### src/rtl/rs_pkg.sv
// Shared constants and types for the in-order reservation station.
package rs_pkg;
  localparam int ENT_SEL_D    = 2;
  localparam int ENT_NUM_D    = 4;
  localparam int TAG_W_D      = 6;
  localparam int MAX_DISPATCH = 2;
  localparam int CDB_NUM      = 2;

  typedef struct packed {
    logic               busy;
    logic               s1_rdy;
    logic               s2_rdy;
    logic [TAG_W_D-1:0] s1_tag;
    logic [TAG_W_D-1:0] s2_tag;
  } rs_entry_t;
endpackage

### src/rtl/rs_tag_match.sv
// Next-ready for one source operand: sticky ready, set by any valid CDB tag hit.
module rs_tag_match
  import rs_pkg::*;
#(
  parameter int TAG_W = TAG_W_D
) (
  input  logic [TAG_W-1:0]         tag,
  input  logic                     rdy,
  input  logic [CDB_NUM-1:0]       cdb_valid,
  input  logic [CDB_NUM*TAG_W-1:0] cdb_tag,
  output logic                     rdy_nxt
);
  always_comb begin
    rdy_nxt = rdy;
    for (int b = 0; b < CDB_NUM; b++)
      if (cdb_valid[b] && (cdb_tag[b*TAG_W +: TAG_W] == tag)) rdy_nxt = 1'b1;
  end
endmodule

### src/rtl/inorder_rs_entry_ctrl.sv
// Entry ring control for an in-order RS: alloc/issue pointers, occupancy,
// CDB wakeup and strictly head-only issue.
module inorder_rs_entry_ctrl
  import rs_pkg::*;
#(
  parameter int ENT_SEL = ENT_SEL_D,
  parameter int ENT_NUM = ENT_NUM_D,
  parameter int TAG_W   = TAG_W_D
) (
  input  logic                              clk_i,
  input  logic                              reset_i,
  input  logic [1:0]                        dp_req_num_i,
  input  logic [MAX_DISPATCH*TAG_W-1:0]     dp_src1_tag_i,
  input  logic [MAX_DISPATCH*TAG_W-1:0]     dp_src2_tag_i,
  input  logic [MAX_DISPATCH-1:0]           dp_src1_rdy_i,
  input  logic [MAX_DISPATCH-1:0]           dp_src2_rdy_i,
  input  logic                              dp_stall_i,
  input  logic                              dp_kill_i,
  input  logic [CDB_NUM-1:0]                cdb_valid_i,
  input  logic [CDB_NUM*TAG_W-1:0]          cdb_tag_i,
  input  logic                              ex_ready_i,
  output logic                              allocatable_o,
  output logic [ENT_SEL-1:0]                alloc_ptr_o,
  output logic [ENT_SEL-1:0]                issue_ptr_o,
  output logic                              issue_valid_o,
  output logic [ENT_NUM-1:0]                busy_vector_o,
  output logic [ENT_NUM-1:0]                ready_vector_o,
  output logic [ENT_SEL:0]                  count_o
);
  logic [ENT_NUM-1:0]            busy, s1_rdy, s2_rdy, s1_wake, s2_wake;
  logic [ENT_NUM-1:0][TAG_W-1:0] s1_tag, s2_tag;
  logic [MAX_DISPATCH-1:0]       slot_s1_rdy, slot_s2_rdy;
  logic [ENT_SEL-1:0]            alloc_ptr, issue_ptr, alloc_ptr1;
  logic [ENT_SEL:0]              count, alloc_n, issue_n;
  logic [ENT_SEL+1:0]            alloc_sum;
  logic                          alloc_fire, issue_fire;

  for (genvar i = 0; i < ENT_NUM; i++) begin : g_ent
    rs_tag_match #(.TAG_W(TAG_W)) u_s1 (
      .tag(s1_tag[i]), .rdy(s1_rdy[i]), .cdb_valid(cdb_valid_i),
      .cdb_tag(cdb_tag_i), .rdy_nxt(s1_wake[i]));
    rs_tag_match #(.TAG_W(TAG_W)) u_s2 (
      .tag(s2_tag[i]), .rdy(s2_rdy[i]), .cdb_valid(cdb_valid_i),
      .cdb_tag(cdb_tag_i), .rdy_nxt(s2_wake[i]));
  end

  // Dispatch bypass: a result broadcast in the dispatch cycle marks the slot ready.
  for (genvar k = 0; k < MAX_DISPATCH; k++) begin : g_slot
    rs_tag_match #(.TAG_W(TAG_W)) u_s1 (
      .tag(dp_src1_tag_i[k*TAG_W +: TAG_W]), .rdy(dp_src1_rdy_i[k]),
      .cdb_valid(cdb_valid_i), .cdb_tag(cdb_tag_i), .rdy_nxt(slot_s1_rdy[k]));
    rs_tag_match #(.TAG_W(TAG_W)) u_s2 (
      .tag(dp_src2_tag_i[k*TAG_W +: TAG_W]), .rdy(dp_src2_rdy_i[k]),
      .cdb_valid(cdb_valid_i), .cdb_tag(cdb_tag_i), .rdy_nxt(slot_s2_rdy[k]));
  end

  // Same-cycle issue is deliberately not credited, so alloc never hits the head.
  assign alloc_sum     = (ENT_SEL+2)'(count) + (ENT_SEL+2)'(dp_req_num_i);
  assign allocatable_o = reset_i & (dp_req_num_i != 2'd3) &
                         (alloc_sum <= (ENT_SEL+2)'(ENT_NUM));
  assign alloc_fire    = allocatable_o & ~dp_stall_i & ~dp_kill_i & (dp_req_num_i != 2'd0);
  assign ready_vector_o = busy & s1_rdy & s2_rdy;
  assign issue_valid_o = ready_vector_o[issue_ptr];
  assign issue_fire    = issue_valid_o & ex_ready_i & ~dp_kill_i;
  assign alloc_n       = alloc_fire ? (ENT_SEL+1)'(dp_req_num_i) : '0;
  assign issue_n       = (ENT_SEL+1)'(issue_fire);
  assign alloc_ptr1    = alloc_ptr + 1'b1;

  assign busy_vector_o = busy;
  assign alloc_ptr_o   = alloc_ptr;
  assign issue_ptr_o   = issue_ptr;
  assign count_o       = count;

  always_ff @(posedge clk_i or negedge reset_i) begin
    if (!reset_i) begin
      busy      <= '0;
      s1_rdy    <= '0;
      s2_rdy    <= '0;
      s1_tag    <= '0;
      s2_tag    <= '0;
      alloc_ptr <= '0;
      issue_ptr <= '0;
      count     <= '0;
    end else if (dp_kill_i) begin
      busy      <= '0;
      s1_rdy    <= '0;
      s2_rdy    <= '0;
      alloc_ptr <= '0;
      issue_ptr <= '0;
      count     <= '0;
    end else begin
      s1_rdy <= s1_wake & busy;
      s2_rdy <= s2_wake & busy;
      if (issue_fire) begin
        busy[issue_ptr]   <= 1'b0;
        s1_rdy[issue_ptr] <= 1'b0;
        s2_rdy[issue_ptr] <= 1'b0;
        issue_ptr         <= issue_ptr + 1'b1;
      end
      if (alloc_fire) begin
        busy[alloc_ptr]   <= 1'b1;
        s1_rdy[alloc_ptr] <= slot_s1_rdy[0];
        s2_rdy[alloc_ptr] <= slot_s2_rdy[0];
        s1_tag[alloc_ptr] <= dp_src1_tag_i[TAG_W-1:0];
        s2_tag[alloc_ptr] <= dp_src2_tag_i[TAG_W-1:0];
        if (dp_req_num_i == 2'd2) begin
          busy[alloc_ptr1]   <= 1'b1;
          s1_rdy[alloc_ptr1] <= slot_s1_rdy[1];
          s2_rdy[alloc_ptr1] <= slot_s2_rdy[1];
          s1_tag[alloc_ptr1] <= dp_src1_tag_i[2*TAG_W-1:TAG_W];
          s2_tag[alloc_ptr1] <= dp_src2_tag_i[2*TAG_W-1:TAG_W];
        end
        alloc_ptr <= alloc_ptr + ENT_SEL'(dp_req_num_i);
      end
      count <= count + alloc_n - issue_n;
    end
  end
endmodule

### config.mk
export PLATFORM = ihp-sg13g2
export DESIGN_NAME = inorder_rs_entry_ctrl
export DESIGN_NICKNAME = d
export VERILOG_FILES = /design/src/rtl/rs_pkg.sv /design/src/rtl/rs_tag_match.sv /design/src/rtl/inorder_rs_entry_ctrl.sv
export SDC_FILE = /design/constraint.sdc
export NUM_CORES = 1
export LEC_CHECK = 0
export ABC_CLOCK_PERIOD_IN_PS = 1800
export BUFFER_PORTS_ARGS = -buffer_cell sg13g2_buf_2
export CORE_UTILIZATION = 52
export CTS_CLUSTER_SIZE = 6
export DETAILED_ROUTE_END_ITERATION = 12
export PLACE_DENSITY_LB_ADDON = 0.12
export SYNTH_ARGS = -nofsm -noshare
export SYNTH_HDL_FRONTEND = slang
export SYNTH_SLANG_ARGS = --single-unit
export TNS_END_PERCENT = 50
### constraint.sdc
create_clock -name clk_i -period 1.8 [get_ports clk_i]
set_input_delay 0.09 -clock clk_i [delete_from_list [all_inputs] [get_ports clk_i]]
set_output_delay 0.09 -clock clk_i [all_outputs]
set_load 0.01 [all_outputs]
==> impl_metrics.env, run 1 <==
export IMPL_wirelength_um=23900
export IMPL_design_area_mm2=0.0105
export IMPL_violations="max-fanout violations"
export IMPL_rsz0062_at_grt="no"
export IMPL_peakVddDrop_mv=3.05
export IMPL_core_area_mm2=0.0180
export IMPL_globalplace_congestion=0.569
export IMPL_diodes=0
export IMPL_die_h_um=172
export IMPL_cts_sinks=67
export IMPL_min_path_type="input port to flop"
export IMPL_slew_viol_final=0
export IMPL_layout_drive_gt1_share_pct=13.4
export IMPL_yosys_top_cells_area="dfrbpq_1 (34%), xnor2_1 (11%), xor2_1 (11%)"
export IMPL_fin_setup_tns_ps=0
export IMPL_crit_arrival_ps=1700
export IMPL_cts_resized=0
export IMPL_wl_metal3_um=11000
export IMPL_holdWs_ps=44.2
export IMPL_synthMuxAreaShare_pct=0.952
export IMPL_synthFlopType="dfrbpq_1"
export IMPL_tritoncts="done"
export IMPL_cts_path_max_buffers=2
export IMPL_max_slew_margin_rel_pct=80.8
export IMPL_ys_seq_area_share_pct=33.8
export IMPL_critPathTopFamily="simple AND/OR/NAND/NOR gates"
export IMPL_drt_iter0_drc=362
export IMPL_synth_cell_type_count=38
export IMPL_finalCriticalPeriod_ps=1490
export IMPL_layout_common_cells="xnor2_1 (76), xor2_1 (73), buf_2 (72)"
export IMPL_drc_errors=0
export IMPL_vias=5055
export IMPL_drv_fanout=1
export IMPL_die_area_mm2=0.0295
export IMPL_stdcell_count=752
export IMPL_preCtsSetupSlack_ps=334
export IMPL_syn_to_final_growth_pct=8.40
export IMPL_critPathCaptureType="flop"
export IMPL_post_route_util_pct=58.4
export IMPL_crit_path_cell_trace="dlygate4sd3_1, buf_2, nor2_1, nand3b_1, nor2_2, nand2b_1, buf_1, a22oi_1"
export IMPL_syn_avg_cell_area_um2=14.6
export IMPL_synth_nets=713
export IMPL_metal4_usage_pct=0.277
export IMPL_power_leakage_nw=524
export IMPL_grt_antenna_before_repair=0
export IMPL_tightestPinTransition_ps=482
export IMPL_crit_type="input port to flop"
export IMPL_dp_final_hpwl_um=19000
export IMPL_finalWorstSetupSlack_ps=306
export IMPL_htreeDepth=4
export IMPL_insertion_delay_ps=340
export IMPL_status="complete, but fails checks"
export IMPL_final_setup_viol_count=0
export IMPL_syn_area_mm2=0.00972
export IMPL_netlist_instances=664
export IMPL_dpl_cell_area_mm2=0.0100
export IMPL_period_share_pct=83.0
export IMPL_synth_xor_area_share_pct=22.2
export IMPL_metal3_usage_pct=17.5
export IMPL_nFillCells=997
export IMPL_ioPinCount=66
export IMPL_slowest_delay_ps=360
export IMPL_die_x_um=172
export IMPL_maxCapViolCount=0
export IMPL_start_util_pct=53.9
export IMPL_viasPerCell=6.72
export IMPL_first_global_vias=5024
export IMPL_wl_per_cell_um=31.8
export IMPL_wl_metal2_um=11400
export IMPL_synth_simple_gate_area_share_pct=20.8
export IMPL_numCtsBuffers=17
export IMPL_rows=35
export IMPL_postCtsSetupRepairBufs=0
export IMPL_synth_comb_area_leader="XOR/XNOR gates"
export IMPL_yosysWarnings=1
export IMPL_dr_pass1_iters=5
export IMPL_yosys_area_top_type="dfrbpq_1"
export IMPL_powerDensity_mw_per_mm2=403
export IMPL_cts_root_buffer="buf_4"
export IMPL_grt_max_degree=17
export IMPL_start_kind="input port"
export IMPL_synth_seq_cells=67
export IMPL_clkTransAtPathRegs_ps=30
export IMPL_hold_viol_final=0
export IMPL_max_clock_freq_mhz=669
export IMPL_grt_usage_pct=11.2
export IMPL_final_common_cell="xnor2_1"
export IMPL_wl_metal4_um=1580
export IMPL_synth_top_cell_area_share_pct=33.8
export IMPL_gr_total_overflow=0
export IMPL_synth_compound_area_share_pct=12.6
export IMPL_cts_hold_buf=2
export IMPL_cp_max_fo=8
export IMPL_dp_cells=720
export IMPL_slowest_stage="dlygate4sd3_1"
export IMPL_finalPower_mw=4.24
export IMPL_nNetsFinal=790
export IMPL_use_metal2_pct=28.2
export IMPL_placement_io_buffers=65
export IMPL_cp_num_buf_inv=3
export IMPL_nWellTaps=0
export IMPL_grt_pass1_wl_um=36300
export IMPL_required_ps=2000
export IMPL_skew_ps=7.38
export IMPL_drtAntennaViolNets=0
export IMPL_grt_busiest_layer="Metal2"
-- cells in the mapped netlist, types with 2 or more instances --
cell      instances
nand2b_1         51
o21ai_1          57
and4_1            8
nor3_2            2
nor4_2            2
nand2_1           5
buf_8             3
nand3_1           5
buf_4             2
xor2_1           73
and2_1            5
nand2_2           2
buf_16            3
buf_1            40
a22oi_1          33
xnor2_1          76
dfrbpq_1         67
nor4_1           26
a21oi_1          28
inv_1            39
nand3b_1          2
nor3_1           20
nor2_1           45
a221oi_1          5
or2_1             3
nor2b_1           6
or3_1             2
nor2_2            3
mux2_1            3
nand4_1          20
buf_2            21
-- sequential cells by signal, summed over array words and instances, names as in the netlist --
name	cells
s1_rdy	4
issue_ptr_o	2
s2_rdy	4
alloc_ptr_o	2
s1_tag	24
s2_tag	24
busy_vector_o	4
count_o	3
-- worst paths after layout --
path                                        from                    endpoint  slack, ps  depth (start not counted)
max                                    dp_kill_i       s1_tag[4]$_DFFE_PN0P_        310                          8
min                             dp_src1_tag_i[6]       s1_tag[6]$_DFFE_PN0P_         40                          3
max reg2reg                 count_o[1]$_DFF_PN0_        count_o[1]$_DFF_PN0_        320                          8
min reg2reg                s2_tag[9]$_DFFE_PN0P_       s2_tag[9]$_DFFE_PN0P_        340                          2
max in group asynchronous                reset_i  busy_vector_o[1]$_DFF_PN0_        440                          7
min in group asynchronous                reset_i      s1_tag[13]$_DFFE_PN0P_        340                          2
-- power breakdown --
| part | switching, mW | total, mW | internal, mW |
|---|---|---|---|
| logic | 0.367 | 0.720 | 0.352 |
| clock network | 0.464 | 1.16 | 0.692 |
| registers | 0.133 | 2.37 | 2.23 |
-- worst min-delay path, stage by stage --
cell and delay (ps):
buf_2 100, o21ai_1 100, a22oi_1 50
-- final cells by class --
| class | count | area (µm²) | share of cell area [%] |
|---|---|---|---|
| Clock buffer | 17 | 392 | 3.72 |
| Clock inverter | 13 | 70.8 | 0.671 |
| Inverter | 40 | 220 | 2.08 |
| Multi-Input combinational cell | 488 | 5500 | 52.2 |
| Sequential cell | 67 | 3280 | 31.1 |
| Timing Repair Buffer | 127 | 1070 | 10.2 |
-- kinds of logic after synthesis --
family	Yosys count
AOI/OAI and AO/OA	125
xor gates and xnor gates	149
buffers and inverters	109
DFF	67
muxes	4
and+or+nand+nor	210
-- routing by layer --
layer	share of wire (%)	up-vias
Metal1	-	2453
Metal2	48	2359
Metal3	46	243
Metal4	6.6	0
Metal5	0	-
No activity file was read; power rests on OpenSTA's default activity.
==> run 2: changes to the inputs <==
--- a/config.mk
+++ b/config.mk
@@ -5,7 +5,7 @@
 export SDC_FILE = /design/constraint.sdc
 export NUM_CORES = 1
 export LEC_CHECK = 0
-export ABC_CLOCK_PERIOD_IN_PS = 1800
+export ABC_CLOCK_PERIOD_IN_PS = 1300
 export BUFFER_PORTS_ARGS = -buffer_cell sg13g2_buf_2
 export CORE_UTILIZATION = 52
 export CTS_CLUSTER_SIZE = 6
==> constraint.sdc (replaced) <==
create_clock -name clk_i -period 1.3 [get_ports clk_i]
set_input_delay 0.065 -clock clk_i [delete_from_list [all_inputs] [get_ports clk_i]]
set_output_delay 0.065 -clock clk_i [all_outputs]
set_load 0.01 [all_outputs]
==> run 2 against run 1 <==
Net effect: the flow finishes with violations (max-fanout violations, negative setup slack); critical path depth increased by 1; global-route usage about the same; combinational power increased by 44%; cell count increased by 8.6%; critical endpoint is now count_o[2]$_DFF_PN0_; largest cell class unchanged.
==> impl_metrics.env, run 2 (synthesized netlist as in run 1, its figures left out) <==
export IMPL_drtAntennaViolNets=0
export IMPL_rsz0062_at_grt="yes"
export IMPL_power_leakage_nw=484
export IMPL_layout_common_cells="buf_1 (102), xnor2_1 (76), buf_2 (76)"
export IMPL_wl_per_cell_um=30.1
export IMPL_htreeDepth=4
export IMPL_cts_sinks=67
export IMPL_powerDensity_mw_per_mm2=529
export IMPL_status="complete, but fails checks"
export IMPL_grt_max_degree=17
export IMPL_wirelength_um=24600
export IMPL_gr_total_overflow=0
export IMPL_globalplace_congestion=0.567
export IMPL_drt_iter0_drc=294
export IMPL_grt_antenna_before_repair=0
export IMPL_peakVddDrop_mv=5.91
export IMPL_cts_path_max_buffers=2
export IMPL_reg_largest_list="s1_tag: 24 flops, s2_tag: 24 flops"
export IMPL_viasPerCell=6.35
export IMPL_period_share_pct=104
export IMPL_maxCapViolCount=0
export IMPL_nWellTaps=0
export IMPL_nNetsFinal=855
export IMPL_syn_to_final_growth_pct=15.3
export IMPL_hold_viol_final=0
export IMPL_max_clock_freq_mhz=738
export IMPL_clkTransAtPathRegs_ps=30
export IMPL_final_setup_viol_count=2
export IMPL_dp_cells=766
export IMPL_required_ps=1520
export IMPL_die_x_um=172
export IMPL_dp_final_hpwl_um=19000
export IMPL_preCtsSetupSlack_ps=-75.5
export IMPL_finalWorstSetupSlack_ps=-54.2
export IMPL_violations="max-fanout violations, negative setup slack"
export IMPL_cts_root_buffer="buf_4"
export IMPL_drc_errors=0
export IMPL_start_kind="flop"
export IMPL_tritoncts="done"
export IMPL_crit_arrival_ps=1580
export IMPL_slew_viol_final=0
export IMPL_placement_io_buffers=65
export IMPL_first_global_vias=5226
export IMPL_numCtsBuffers=17
export IMPL_finalCriticalPeriod_ps=1350
export IMPL_tightestPinTransition_ps=345
export IMPL_start_util_pct=53.9
export IMPL_insertion_delay_ps=340
export IMPL_layout_drive_gt1_share_pct=15.7
export IMPL_die_area_mm2=0.0295
export IMPL_critPathCaptureType="flop"
export IMPL_core_area_mm2=0.0180
export IMPL_stdcell_count=817
export IMPL_post_route_util_pct=62.1
export IMPL_max_slew_margin_rel_pct=86.3
export IMPL_grt_pass1_wl_um=36600
export IMPL_crit_type="flop to flop"
export IMPL_cp_max_fo=2
export IMPL_drv_fanout=1
export IMPL_vias=5184
export IMPL_ioPinCount=66
export IMPL_rows=35
export IMPL_final_common_cell="buf_1"
export IMPL_skew_ps=4.11
export IMPL_min_path_type="input port to flop"
export IMPL_dr_pass1_iters=5
export IMPL_die_h_um=172
export IMPL_diodes=0
export IMPL_grt_usage_pct=11.3
[run 2: cell types whose count changed in the layout (fill, tap and decap cells not counted), moves of 2 or more]
cell,delta
buf_1,+49
buf_2,+4
buf_4,+6
buf_8,+6
dfrbpq_1,-5
dfrbpq_2,+5
nor3_1,-2
nor3_2,+2
[run 2: layout make-up]
type                            count  area, µm²
Clock buffer                       17        392
Clock inverter                     13       70.8
Fill cell                        1008       6830
Inverter                           40        225
Multi-Input combinational cell    488       5540
Sequential cell                    67       3290
Timing Repair Buffer              192       1690
[run 2: where the power goes]
part / internal [mW] / switching (mW) / total (mW)
logic: 0.518 / 0.519 / 1.04
clock network: 0.957 / 0.652 / 1.61
registers: 3.10 / 0.189 / 3.29
[run 2: final timing paths]
path | start | to | slack, ps | cells after the start
max | s2_rdy[0]$_DFF_PN0_ | count_o[2]$_DFF_PN0_ | -50 | 9
min | dp_src2_tag_i[10] | s2_tag[10]$_DFFE_PN0P_ | 30 | 3
max reg2reg | s2_rdy[0]$_DFF_PN0_ | count_o[2]$_DFF_PN0_ | -50 | 9
min reg2reg | s1_tag[8]$_DFFE_PN0P_ | s1_tag[8]$_DFFE_PN0P_ | 330 | 2
max in group asynchronous | reset_i | s1_tag[4]$_DFFE_PN0P_ | 650 | 4
min in group asynchronous | reset_i | s2_tag[15]$_DFFE_PN0P_ | 160 | 2
[run 2: what timing repair did]
action / 4_1_cts / 5_1_grt
gates resized for setup: 6 / 16
setup endpoints to repair: 18 / 65
setup buffers: 5 / 14
pin swaps: 3 / 13
hold buffers: 2 / 0
hold endpoints to repair: 6 / 0
[run 2: metal layers]
layer / GRT usage, % / wire [µm] / vias to the layer above
Metal5: 0 / 29 / -
Metal4: 0.477 / 1600 / 3
Metal3: 17.9 / 11100 / 207
Metal2: 27.8 / 11900 / 2390
Metal1: - / - / 2584
[run 2: critical path: stages, from the launching register on]
cell and delay [ps]:
dfrbpq_1 190, nand3_1 90, buf_4 100, mux4_1 220
buf_1 90, buf_1 70, or4_1 200, nand4_1 60
a22oi_1 90, mux2_1 140
[run 2: stage by stage]
step | area, µm² | TNS [ps] | power, mW | hold WS [ps]
after floorplan | 9730 | -72.7 | 4.01 | 162
after global placement | 10400 | -37.6 | 4.26 | 258
after detailed placement | 10400 | -281 | 4.30 | 252
after CTS | 11000 | -1.78 | 5.93 | 12.2
after global routing | 11200 | -968 | 6.16 | 6.53
final | 11200 | -65.3 | 5.93 | 33.4
